File: src/rtl/usb_tx_encoder_if.sv
// usb_tx_encoder_if: packet handshake and full-speed line signals between protocol stage and encoder
interface usb_tx_encoder_if;
  logic [98:0] pkt_in;
  logic pkt_in_avail;
  logic pkt_sent;
  logic busy;
  logic dp_out;
  logic dm_out;
  logic bus_en;
  modport master(output pkt_in, pkt_in_avail, input pkt_sent, busy, dp_out, dm_out, bus_en);
  modport slave(input pkt_in, pkt_in_avail, output pkt_sent, busy, dp_out, dm_out, bus_en);
endinterface

File: src/rtl/usb_tx_encoder.sv
// usb_tx_encoder: USB FS packet serialiser (SYNC/PID/payload/CRC, NRZI, EOP); ENC_STUFF_EN enables bit stuffing
module usb_tx_encoder #(
  parameter int EOP_SE0_LEN = 2,
  parameter int STUFF_RUN = 6
) (
  input logic clk,
  input logic rst,
  usb_tx_encoder_if.slave tx
);
  typedef enum logic [2:0] {IDLE, SHIFT, EOP, DONE, REARM} state_t;
  localparam logic [6:0] SE0_N = 7'(EOP_SE0_LEN);
  state_t state_q, state_d;
  logic [98:0] sr_q, sr_d;
  logic [6:0] cnt_q, cnt_d, len_q, len_d, pay_end;
  logic [15:0] crc_q, crc_d;
  logic [1:0] cls;
  logic tok_q, tok_d, lvl_q, lvl_d;
  logic stuff, stuff_next, crc_msb, raw_bit, wire_bit, in_pay, in_crc, last_raw, se0, line;
  assign cls = {tx.pkt_in[89], tx.pkt_in[90]};
  assign pay_end = tok_q ? 7'd27 : 7'd80;
  assign in_pay = cnt_q >= 7'd16 && cnt_q < pay_end;
  assign in_crc = cnt_q >= pay_end;
  assign crc_msb = tok_q ? crc_q[4] : crc_q[15];
  assign raw_bit = in_crc ? ~crc_msb : sr_q[98];
  assign wire_bit = !stuff && raw_bit;
  assign last_raw = cnt_q == len_q - 7'd1;
`ifdef ENC_STUFF_EN
  localparam int SW = $clog2(STUFF_RUN + 1);
  logic [SW-1:0] ones_q, ones_d;
  assign stuff = ones_q == SW'(STUFF_RUN);
  assign ones_d = state_q != SHIFT ? '0 : (wire_bit ? ones_q + 1'b1 : '0);
  assign stuff_next = ones_d == SW'(STUFF_RUN);
  always_ff @(posedge clk) ones_q <= rst ? '0 : ones_d;
`else
  logic unused_stuff_run;
  assign unused_stuff_run = STUFF_RUN != 0;
  assign stuff = 1'b0;
  assign stuff_next = 1'b0;
`endif
  always_ff @(posedge clk) begin
    if (rst) begin
      state_q <= IDLE;
      cnt_q <= '0;
      lvl_q <= 1'b1;
    end else begin
      state_q <= state_d;
      cnt_q <= cnt_d;
      lvl_q <= lvl_d;
    end
    sr_q <= sr_d;
    len_q <= len_d;
    tok_q <= tok_d;
    crc_q <= crc_d;
  end
  always_comb begin
    state_d = state_q;
    sr_d = sr_q;
    cnt_d = cnt_q;
    len_d = len_q;
    tok_d = tok_q;
    crc_d = crc_q;
    lvl_d = lvl_q;
    case (state_q)
      IDLE: if (tx.pkt_in_avail) begin
        state_d = SHIFT;
        sr_d = tx.pkt_in;
        cnt_d = '0;
        tok_d = cls == 2'b01;
        len_d = cls == 2'b01 ? 7'd32 : cls == 2'b11 ? 7'd96 : 7'd16;
        crc_d = '1;
        lvl_d = 1'b1;
      end
      SHIFT: begin
        lvl_d = wire_bit ? lvl_q : ~lvl_q;
        if (!stuff) begin
          sr_d = sr_q << 1;
          cnt_d = cnt_q + 7'd1;
          crc_d = in_pay ? {crc_q[14:0], 1'b0} ^ ((raw_bit ^ crc_msb) ? (tok_q ? 16'h0005 : 16'h8005) : 16'h0000)
                : in_crc ? crc_q << 1 : crc_q;
        end
        // a stuffed bit owed after the final raw bit still goes out before EOP
        if (stuff ? cnt_q == len_q : last_raw && !stuff_next) begin
          state_d = EOP;
          cnt_d = '0;
        end
      end
      EOP: begin
        cnt_d = cnt_q + 7'd1;
        if (cnt_q == SE0_N) state_d = DONE;
      end
      DONE: state_d = REARM;
      REARM: if (!tx.pkt_in_avail) state_d = IDLE;
      default: state_d = IDLE;
    endcase
  end
  always_comb begin
    se0 = state_q == EOP && cnt_q < SE0_N;
    line = state_q == SHIFT ? (wire_bit ? lvl_q : ~lvl_q) : 1'b1;
    tx.busy = state_q != IDLE;
    tx.pkt_sent = state_q == DONE;
    tx.bus_en = state_q == SHIFT || state_q == EOP;
    tx.dp_out = !se0 && line;
    tx.dm_out = !se0 && !line;
  end
endmodule
File: src/flat_wrapper.sv
// flat-port wrapper written by rule: the top's interface ports become plain ports
module usb_tx_encoder_flat 
#(
  parameter int EOP_SE0_LEN = 2,
  parameter int STUFF_RUN = 6
)
  (clk, rst, tx_pkt_in, tx_pkt_in_avail, tx_pkt_sent, tx_busy, tx_dp_out, tx_dm_out, tx_bus_en);
  usb_tx_encoder_if tx_i ();
  input logic clk;
  input logic rst;
  input wire logic [$bits(tx_i.pkt_in)-1:0] tx_pkt_in;
  input wire logic [$bits(tx_i.pkt_in_avail)-1:0] tx_pkt_in_avail;
  output wire logic [$bits(tx_i.pkt_sent)-1:0] tx_pkt_sent;
  output wire logic [$bits(tx_i.busy)-1:0] tx_busy;
  output wire logic [$bits(tx_i.dp_out)-1:0] tx_dp_out;
  output wire logic [$bits(tx_i.dm_out)-1:0] tx_dm_out;
  output wire logic [$bits(tx_i.bus_en)-1:0] tx_bus_en;
  assign tx_i.pkt_in = tx_pkt_in;
  assign tx_i.pkt_in_avail = tx_pkt_in_avail;
  assign tx_pkt_sent = tx_i.pkt_sent;
  assign tx_busy = tx_i.busy;
  assign tx_dp_out = tx_i.dp_out;
  assign tx_dm_out = tx_i.dm_out;
  assign tx_bus_en = tx_i.bus_en;
  usb_tx_encoder #(.EOP_SE0_LEN(EOP_SE0_LEN), .STUFF_RUN(STUFF_RUN)) u_core (.clk(clk), .rst(rst), .tx(tx_i));
endmodule
File: config.mk
export PLATFORM = ihp-sg13g2
export DESIGN_NAME = usb_tx_encoder_flat
export DESIGN_NICKNAME = d
export VERILOG_FILES = /design/src/rtl/usb_tx_encoder_if.sv /design/src/rtl/usb_tx_encoder.sv /design/src/flat_wrapper.sv
export SDC_FILE = /design/constraint.sdc
export NUM_CORES = 1
export LEC_CHECK = 0
export BUFFER_PORTS_ARGS = -buffer_cell sg13g2_buf_2
export CORE_MARGIN = 24
export CORE_UTILIZATION = 55
export DETAILED_ROUTE_END_ITERATION = 8
export GPL_TIMING_DRIVEN = 0
export PLACE_DENSITY = 0.79
export SYNTH_ARGS = -nofsm -noshare
export SYNTH_HDL_FRONTEND = slang
export SYNTH_SLANG_ARGS = --single-unit
File: constraint.sdc
create_clock -name clk -period 1.2 [get_ports clk]
set_clock_uncertainty 0.05 [all_clocks]
set_input_delay 0.12 -clock clk [delete_from_list [all_inputs] [get_ports clk]]
set_output_delay 0.12 -clock clk [all_outputs]
set_load 0.01 [all_outputs]
==> metrics.md, run 1 <==
| Metric | Value |
|---|---|
| Clock tree buffer depth | 3 |
| Clock Tree Root | buf_8 |
| Failing checks | max-fanout violations, negative setup slack |
| Area after DPL | ~14000 um^2 |
| Hold WC Path Type | input port to register |
| Tap cells | 0 |
| Routed length on Metal3 | 12100 um |
| Pre-antenna DRT Iters | 5 |
| DR vias/cell | roughly 6.2 |
| Slew HR | around nine tenths |
| PortBufs | 105 |
| Worst Setup EP | tx_dm_out |
| Drt initial violations | approximately 560 |
| R2r endpoint | u_core.lvl_q |
| Register area share after synthesis | 53.2% |
| Total track usage | between 10% and 20% |
| Metal4 wire len | 3030 um |
| Reg2Reg Depth | 9 |
| Clock-pin slew on the worst setup and hold paths | 30 ps |
| Synth unique cells | 35 |
| Initial antenna violation count | 0 |
| WL Metal2 | 20400 um |
| Num CTS Buffers | 49 |
| H-tree depth reported by CTS | 5 |
| Worst Setup End Kind | primary output |
| Finished Cell Area | slightly below 20000 um^2 |
| Final ANT Viol Nets | 0 |
| Largest net degree at the start of global routing | 17 |
| Pwr Density | between 700 and 800 nW/um^2 |
| RSZ-0062 raised after global routing | true |
| Detailed-route via count | 6253 |
| Layout Area Growth over Synthesis | 61.2% |
| Period utilization | 152% |
| Die height | 196 um |
| Standard-cell rows | 38 |
| Critical path type | register to primary output |
| Die area | 38300 um^2 |
| Core Footprint | 21200 um^2 |
| Min Tclk post-route | 1830 ps |
| Top FF cell, synth | dfrbpq_1 |
| GP Congestion | between 0.5 and 0.6 |
| Num ports | 107 |
| Util after Layout | 91.2% |
| First-pass GRT wire length | roughly 44000 um |
| Initial core utilization | 56.6% |
| DP Cell Count | 799 |
| Final hold violations | 0 |
| Max VDD drop | 0.0109 V |
| Remaining DRCs | 0 |
| Wirelength per Cell | 35.5 um |
| Critical Path AT | 1660 ps |
| Setup ws final | -628 ps |
| Vias in the first global route | 5947 |
| Clk sink count | 130 |
| Max_cap viols | 0 |
| Synth top area cells | dfrbpq_1 (53%), mux2_1 (30%), o21ai_1 (2.7%) |
| Syn Area/Cell | 22.5 um^2 |
| Final max-slew violation count | 0 |
| WL final | 35500 um |
| Layout cell share with drive strength beyond 1 | 27.4% |
| Antenna cell count | 0 |
| Layout net count | 1103 |
| CTS tree | built |
| Leakage | 378 nW |
| Crit start category | register |
| Post-synthesis register bit count | 130 |
| Die width | 196 um |
| Crit path launch | u_core.tok_q |
| Place WS | -1020 ps |
| GR Overflow Total | 0 |
| Ys Warns | 1 |
| Worst reg-to-reg setup slack | -350 ps |
| HPWL after DPL | around 17000 um |
| Top-area cell type share of the netlist area | 53.2% |
| Max-fanout violation count | 1 |
| Status | finished with violations |
| Max Clk Rate | 0.547 GHz |
| Worst-Margin Slew | between 200 and 300 ps |
| Synthesized area | between 10000 and 15000 um^2 |
| Worst r2r src | u_core.tok_q |
| Clock latency on the worst-skew pair | approximately 370 ps |
| Crit path required time | between 1000 and 1500 ps |
| Final Non-Filler Cells | 1001 |
| CP max FO | 7 |
| Final setup viols | 94 |
| Largest area contributor in the netlist | dfrbpq_1 |
| Cell count after synthesis | 532 |
[placed cells by master (no fill, tap or decap), types with 5 or more instances in the layout]
cell	instances
a21oi_1	9
and3_1	5
buf_16	46
dfrbpq_1	125
nand2_1	5
nor2_2	8
a21o_1	6
a22oi_1	5
inv_1	25
dlygate4sd3_1	96
o21ai_1	35
nand4_1	5
dfrbpq_2	5
tiehi	130
buf_1	36
buf_2	121
nor2_1	10
buf_8	72
mux2_1	197
[routing by layer]
metal	global-route usage, %	part of all wire [%]
Metal5	0	0
Metal4	0.573	8.5
Metal3	12.9	34
Metal2	28.9	57
[logic make-up (layout without fill, tap and decap cells)]
| family | Yosys count | in the layout | synth area share [%] |
|---|---|---|---|
| AOI/OAI and AO/OA | 58 | 58 | 4.74 |
| buffers and inverters | 63 | 403 | 5.36 |
| other | 1 | 130 | 0.0606 |
| xor gates and xnor gates | 8 | 8 | 0.969 |
| muxes | 197 | 197 | 29.8 |
| DFF | 130 | 130 | 53.2 |
| and+or+nand+nor | 75 | 75 | 5.88 |
[stage by stage]
stage	TNS [ps]	hold WS, ps	power [mW]
after floorplan	0	169	7.75
after global placement	-81.9	234	8.03
after detailed placement	-61770	210	8.14
after CTS	-4240	0.901	14.2
after global routing	-13170	-10.8	15.1
final	-8430	10.4	14.7
[where the power goes]
| part | switching, mW | internal [mW] |
|---|---|---|
| logic | 0.750 | 1.42 |
| registers | 0.288 | 6.57 |
| clock network | 1.73 | 3.95 |
| total | 2.77 | 11.9 |
[worst min path at each step]
stage | cells after the start | start | to | slack (ps)
after global routing | 3 | tx_pkt_in[29] | u_core.sr_q[29] | -10
after detailed placement | 2 | rst | u_core.state_q[2] | 210
after floorplan | 2 | tx_pkt_in[90] | u_core.len_q[6] | 170
final | 3 | tx_pkt_in[29] | u_core.sr_q[29] | 10
after CTS | 3 | tx_pkt_in[14] | u_core.sr_q[14] | 0.9
after global placement | 2 | u_core.crc_q[2] | u_core.crc_q[3] | 230
[registers in the layout, summed over array words and instances (netlist names)]
name and count:
u_core.lvl_q 1, u_core.crc_q 16, u_core.state_q 3, u_core.cnt_q 7, u_core.sr_q 99, u_core.len_q 3
u_core.tok_q 1
[timing repair]
| item | 4_1_cts | 5_1_grt |
|---|---|---|
| endpoints found under the hold margin | 96 | 1 |
| resized for setup | 159 | 65 |
| hold buffers | 95 | 1 |
| pin swaps | 19 | 20 |
| endpoints found under the setup margin | 130 | 107 |
| setup buffers | 37 | 38 |
| cloned | 0 | 0 |
[final cells by class]
type,instances,area (um^2)
clock buffer,49,1500
inverter,26,151
tie,130,943
fill,440,1860
timing repair buffer,296,4440
sequential,130,6380
buffer,30,827
multi-input combinational,338,5060
clock inverter,2,10.9
[critical path, stage by stage (launching register included)]
cell and delay, ps:
dfrbpq_2 190, buf_8 90, or3_1 170, a22oi_1 210
buf_1 150, nand4_1 180, nand4_1 120, buf_2 120
buf_8 70
[cells in the mapped netlist, types with 2 or more instances]
master / instances
mux2_1: 197
dfrbpq_1: 130
o21ai_1: 35
inv_1: 26
buf_2: 25
nor2_1: 17
a21oi_1: 10
nand2_1: 8
nor3_1: 7
a21o_1: 6
nor2b_1: 6
a22oi_1: 5
and2_1: 5
and3_1: 5
buf_8: 5
nand4_1: 5
buf_4: 4
nor4_1: 4
xnor2_1: 4
xor2_1: 4
nand2b_1: 3
nand3_1: 3
or3_1: 3
buf_16: 2
nand3b_1: 2
or2_1: 2
(Power assumes the default switching activity.)
==> inputs of run 2 (changes only) <==
- CORE_MARGIN: 24 -> 25
==> run 2 against run 1 <==
Compared with the run above:
- the flow finishes with violations (negative hold slack, max-fanout violations, negative setup slack)
- critical path depth unchanged
- utilization up 0.69 points
- global-route usage up 0.31 points
- routed wire length up 5.8%
==> metrics.md, run 2 (synthesis gave the netlist of run 1 again) <==
| Metric | Value |
|---|---|
| Worst Setup End Kind | primary output |
| Layout net count | 1095 |
| Clk pwr share | 38.8% |
| Die area | 39000 um^2 |
| Max-fanout violation count | 1 |
| Power share of the sequential group | between 40% and 50% |
| Leading cell type in the layout, fill and taps excluded | mux2_1 |
| Hold WC Path Type | input port to register |
| Standard-cell rows | 38 |
| Clk sink count | 130 |
| GR Overflow Total | 0 |
| Critical path's slowest cell | dfrbpq_2 |
| Final setup viols | between 100 and 150 |
| Die height | approximately 200 um |
| Failing checks | negative hold slack, max-fanout violations, negative setup slack |
| Critical Path AT | 1530 ps |
| Wirelength per Cell | between 30 and 40 um |
| Detailed-route via count | 6374 |
| Pwr Density | 765 nW/um^2 |
| First-pass GRT wire length | 45400 um |
| H-tree depth reported by CTS | 5 |
| Largest regs | u_core.sr_q (99), u_core.crc_q (16), u_core.cnt_q (7) |
| Clock tree buffer depth | 3 |
| Layout Area Growth over Synthesis | 61.9% |
| Leakage | 377 nW |
| WP buf/inv | 4 |
| Num ports | 107 |
| Slew HR | 90.7% |
| HPWL after DPL | roughly 17000 um |
| Clock Tree Root | buf_8 |
| Comb pwr share | 14.8% |
| Core Footprint | 21100 um^2 |
| Final max-slew violation count | 0 |
| GP Congestion | between 0.5 and 0.6 |
| Top Family by Delay on Critical Path | simple AND/OR/NAND/NOR gates |
| Clock-pin slew on the worst setup and hold paths | 30 ps |
| Util after Layout | around 92% |
| Initial antenna violation count | 0 |
| Global Route Metal4 Usage | 0.295% |
| Crit path required time | 1030 ps |
| WL final | 37600 um |
| Critical path type | register to primary output |
| Num CTS Buffers | 49 |
| Initial core utilization | 56.8% |
| Worst reg-to-reg setup slack | -370 ps |
| Min Tclk post-route | approximately 1700 ps |
| PortBufs | roughly 110 |
| RSZ-0062 raised after global routing | true |
| Switching power | 2.92 mW |
| Final ANT Viol Nets | 0 |
| Commonest non-fill, non-tap cells in the layout | mux2_1 (197), tiehi (130), dfrbpq_1 (125) |
| Worst Setup EP | tx_dm_out |
| Final hold violations | 1 |
| Layout cell share with drive strength beyond 1 | 28.2% |
| Largest net degree at the start of global routing | 17 |
| Tap cells | 0 |
| Place WS | -976 ps |
| Status | finished with violations |
| Metal2 usage | 30.3% |
| CP Depth | 8 |
| DR vias/cell | 6.42 |
| CP max stage delay | approximately 190 ps |
| Max Clk Rate | 0.588 GHz |
| Worst-Margin Slew | between 200 and 250 ps |
| Sw Share | 19.6% |
| Pre-antenna DRT Iters | 5 |
| Antenna cell count | 0 |
| Clock latency on the worst-skew pair | 370 ps |
| Global routing's busiest layer | Metal2 |
| R2r endpoint | u_core.crc_q[15] |
| Worst r2r src | u_core.cnt_q[5] |
| Setup ws final | -499 ps |
| CTS tree | built |
| Hold Slack | -16.9 ps |
| Hold path depth | 3 |
| Grt Metal3 use | a little over an eighth |
| Remaining DRCs | 0 |
| Max FFs per register | 99 |
| CP max FO | 8 |
| Drt initial violations | 673 |
| Max VDD drop | about 0.0048 V |
| CP cell instances | buf_8, or3_1, a22oi_1, or4_1, nand4_1, buf_2, buf_1, buf_2 |
| Max_cap viols | 0 |
| Largest Register | u_core.sr_q |
| Reg2Reg Depth | 11 |
| Pint | 11.9 mW |
| Vias in the first global route | 5911 |
| Crit path launch | u_core.tok_q |
| Period utilization | 142% |
| Total track usage | 10.4% |
| Die width | 198 um |
| Crit start category | register |
| Crit path top cell by count | buf_2 |
run 2: changes by cell type in the layout (fill, tap and decap cells not counted), sizes merged:
cell         before  now
buf             279  281
dlygate4sd3      96   86
run 2: repair_timing:
item | CTS | global route
resized for setup | 187 | 58
endpoints found under the setup margin | 132 | 129
endpoints found under the hold margin | 85 | 3
hold buffers | 84 | 3
setup buffers | 42 | 30
pin swaps | 20 | 26
run 2: tightest hold or removal path, delay by kind of cell:
kind	cells	cell delay, ps
multiplexers	2	170
buffers and inverters	1	50
run 2: final cells by class:
type                    count  area, um^2
plain buffers              28         746
clock buffers              49        1500
clock inverters             2        10.9
fillers                   405        1710
inverters                  26         151
multi-input cells         338        5070
flip-flops and latches    130        6380
tie cells                 130         943
repair buffers            290        4590
run 2: power by group through the flow:
stage / combinational (mW) / clock [mW] / sequential, mW
2_1_floorplan: 1.00 / 0 / 6.74
3_3_place_gp: 1.23 / 0 / 6.80
3_5_place_dp: 1.31 / 0 / 6.84
4_1_cts: 1.92 / 5.58 / 6.80
5_1_grt: 2.30 / 5.96 / 6.93
6_report: 2.20 / 5.76 / 6.88
run 2: how the worst min path moves through the flow:
stage / start / endpoint / slack (ps)
floorplan: tx_pkt_in[90] / u_core.len_q[6] / 170
global placement: u_core.crc_q[12] / u_core.crc_q[13] / 240
global route: tx_pkt_in[23] / u_core.sr_q[23] / -30
CTS: tx_pkt_in[23] / u_core.sr_q[23] / 0.6
detailed placement: rst / u_core.state_q[2] / 200
finish: tx_pkt_in[23] / u_core.sr_q[23] / -20
run 2: through the flow:
| stage | cell area (um^2) | cells | power [mW] | hold WS [ps] | setup TNS [ps] |
|---|---|---|---|---|---|
| finish | 19400 | 993 | 14.8 | -16.9 | -26180 |
| global route | 19400 | 993 | 15.2 | -32.1 | -32400 |
| CTS | 18800 | 971 | 14.3 | 0.619 | -14720 |
| detailed placement | 14100 | 799 | 8.15 | 205 | -61850 |
| global placement | 13900 | 766 | 8.03 | 236 | -2510 |
| floorplan | 12900 | 661 | 7.75 | 169 | 0 |
run 2: routing by layer:
metal / vias to the layer above / wire, um / share of wire, %
Metal2: 3199 / 21300 / 57
Metal4: 6 / 2990 / 7.9
Metal3: 377 / 13300 / 35
Metal5: - / 18 / 0.048
Metal1: 2792 / - / -
==> inputs of run 3 (changes only) <==
- clock period: 1.2 -> 1.9 ns (I/O delays scaled with it)
==> run 3 against run 2 <==
Compared with the run above:
- largest power group unchanged
- register-to-register slack better by 570 ps
- clock power shrank 39%
- sequential cell count is the same
- combinational power is 61% lower
- final cell count down 14%
- critical path depth up 3
- utilization decreased by 17 points
- sequential share of layout area grew 7.4 points
- critical path type unchanged
- routed wire length down 41%
- die area did not move
- non-clock buffer count down 135
- the flow finishes with violations (max-fanout violations)
- total power shrank 42%
==> metrics.md, run 3 (synthesis gave the netlist of run 1 again) <==
| Metric | Value |
|---|---|
| Util after Layout | 74.9% |
| Hold Slack | around 56 ps |
| Area after DPL | ~14000 um^2 |
| Num ports | 107 |
| Final hold violations | 0 |
| Place WS | -276 ps |
| Detailed-route via count | around 4700 |
| Hold WC Path Type | input port to register |
| Slew HR | 90.0% |
| Setup ws final | 114 ps |
| Wirelength per Cell | about 26 um |
| Max FFs per register | 99 |
| Vias in the first global route | 5014 |
| Hold path depth | 3 |
| Largest Register | u_core.sr_q |
| Die area | ~39000 um^2 |
| Max_cap viols | 0 |
| Max VDD drop | about 0.0033 V |
| Worst-Margin Slew | approximately 250 ps |
| Critical Path AT | 1550 ps |
| Final ANT Viol Nets | 0 |
| Status | finished with violations |
| Clock-pin slew on the worst setup and hold paths | 20 ps |
| Core Footprint | 21100 um^2 |
| Final max-slew violation count | 0 |
| Final Total Pwr | between 8 and 9 mW |
| Final setup viols | 0 |
| Pwr Density | around 550 nW/um^2 |
| Initial antenna violation count | 0 |
| WP buf/inv | 7 |
| Period utilization | 94.0% |
| DP Cell Count | about 800 |
| Initial core utilization | 56.8% |
| Remaining DRCs | 0 |
| GR Overflow Total | 0 |
| Crit path required time | approximately 1700 ps |
| Clk sink count | 130 |
| Total track usage | 7.70% |
| Largest regs | u_core.sr_q (99), u_core.crc_q (16), u_core.cnt_q (7) |
| Worst r2r src | u_core.state_q[0] |
| Reg2Reg Depth | 9 |
| Max-fanout violation count | 1 |
| Largest net degree at the start of global routing | 17 |
| Die height | 198 um |
| Crit start category | register |
| Final Non-Filler Cells | 858 |
| Commonest non-fill, non-tap cells in the layout | mux2_1 (197), buf_2 (138), tiehi (130) |
| First-pass GRT wire length | 34600 um |
| Failing checks | max-fanout violations |
| Layout fillers | 840 |
| DR vias/cell | 5.44 |
| CP Depth | 11 |
| Min Tclk post-route | 1790 ps |
| H-tree depth reported by CTS | 5 |
| CP cell instances | buf_4, buf_4, nor2_2, nand2_2, buf_8, buf_8, or4_1, nand4_1, buf_4, buf_1, buf_2 |
| Layout cell share with drive strength beyond 1 | 24.7% |
| Layout Area Growth over Synthesis | 31.9% |
| HPWL after DPL | 17300 um |
| CP max FO | 8 |
| Layout net count | between 900 and 1000 |
| Crit path top cell by count | buf_4 |
| Hold_sp | tx_pkt_in[75] |
| RSZ-0062 raised after global routing | false |
| Critical path's slowest cell | or4_1 |
| WL final | 22300 um |
| Max Clk Rate | 0.560 GHz |
| CP max stage delay | 210 ps |
| Num CTS Buffers | 49 |
| Clock latency on the worst-skew pair | 360 ps |
| Antenna cell count | 0 |
| Die width | between 150 and 200 um |
| CTS tree | built |
| Clock tree buffer depth | 3 |
| PortBufs | 105 |
| Critical path type | register to primary output |
| Post-Route Setup TNS | 0 ps |
| Drt initial violations | 286 |
| Finished Cell Area | 15800 um^2 |
| Leading cell type in the layout, fill and taps excluded | mux2_1 |
| Crit path launch | u_core.state_q[2] |
| Tap cells | 0 |
| Top Family by Delay on Critical Path | buffers and inverters |
| Clock Tree Root | buf_8 |
| GP Congestion | 0.529 |
| Leakage | around 470 nW |
| Pre-antenna DRT Iters | 4 |
| Worst Setup End Kind | primary output |
| Standard-cell rows | 38 |
-- run 3: power breakdown --
part	internal, mW	switching (mW)
sequential	4.15	0.146
combinational	0.543	0.315
clock	2.49	1.01
-- run 3: cell type report --
| type | count | area, um^2 | area share [%] |
|---|---|---|---|
| sequential | 130 | 6370 | 40.3 |
| multi-input combinational | 338 | 4970 | 31.5 |
| clock buffer | 49 | 1500 | 9.52 |
| timing repair buffer | 146 | 1350 | 8.57 |
| tie | 130 | 943 | 5.97 |
| buffer | 37 | 501 | 3.17 |
| inverter | 26 | 142 | 0.896 |
| clock inverter | 2 | 10.9 | 0.0689 |
-- run 3: layer usage --
layer / wire length, um / share of wire, % / GRT usage [%] / vias up
Metal5: 3 / 0.013 / 0 / -
Metal4: 526 / 2.4 / 0.170 / 2
Metal3: 8770 / 39 / 10.9 / 96
Metal2: 13000 / 58 / 20.8 / 2063
Metal1: - / - / - / 2509
-- run 3: final timing paths --
check / end / slack [ps]
hold reg to reg: u_core.crc_q[1] / 250
setup reg to reg: u_core.sr_q[68] / 200
hold / removal: u_core.sr_q[75] / 60
setup / recovery: tx_dm_out / 110
-- run 3: worst register-to-register path, stage delays in order (launching register included) --
cell,delay [ps]
dfrbpq_1,190
buf_2,90
buf_2,120
nor2_1,90
nor2_1,150
buf_8,120
buf_1,190
buf_2,150
buf_1,210
mux2_1,220
-- run 3: repair_timing --
item | in CTS | in global routing
endpoints found under the hold margin | 4 | 0
endpoints found under the setup margin | 10 | 38
pin swaps | 2 | 7
hold buffers | 4 | 0
resized for setup | 3 | 20
setup buffers | 4 | 1
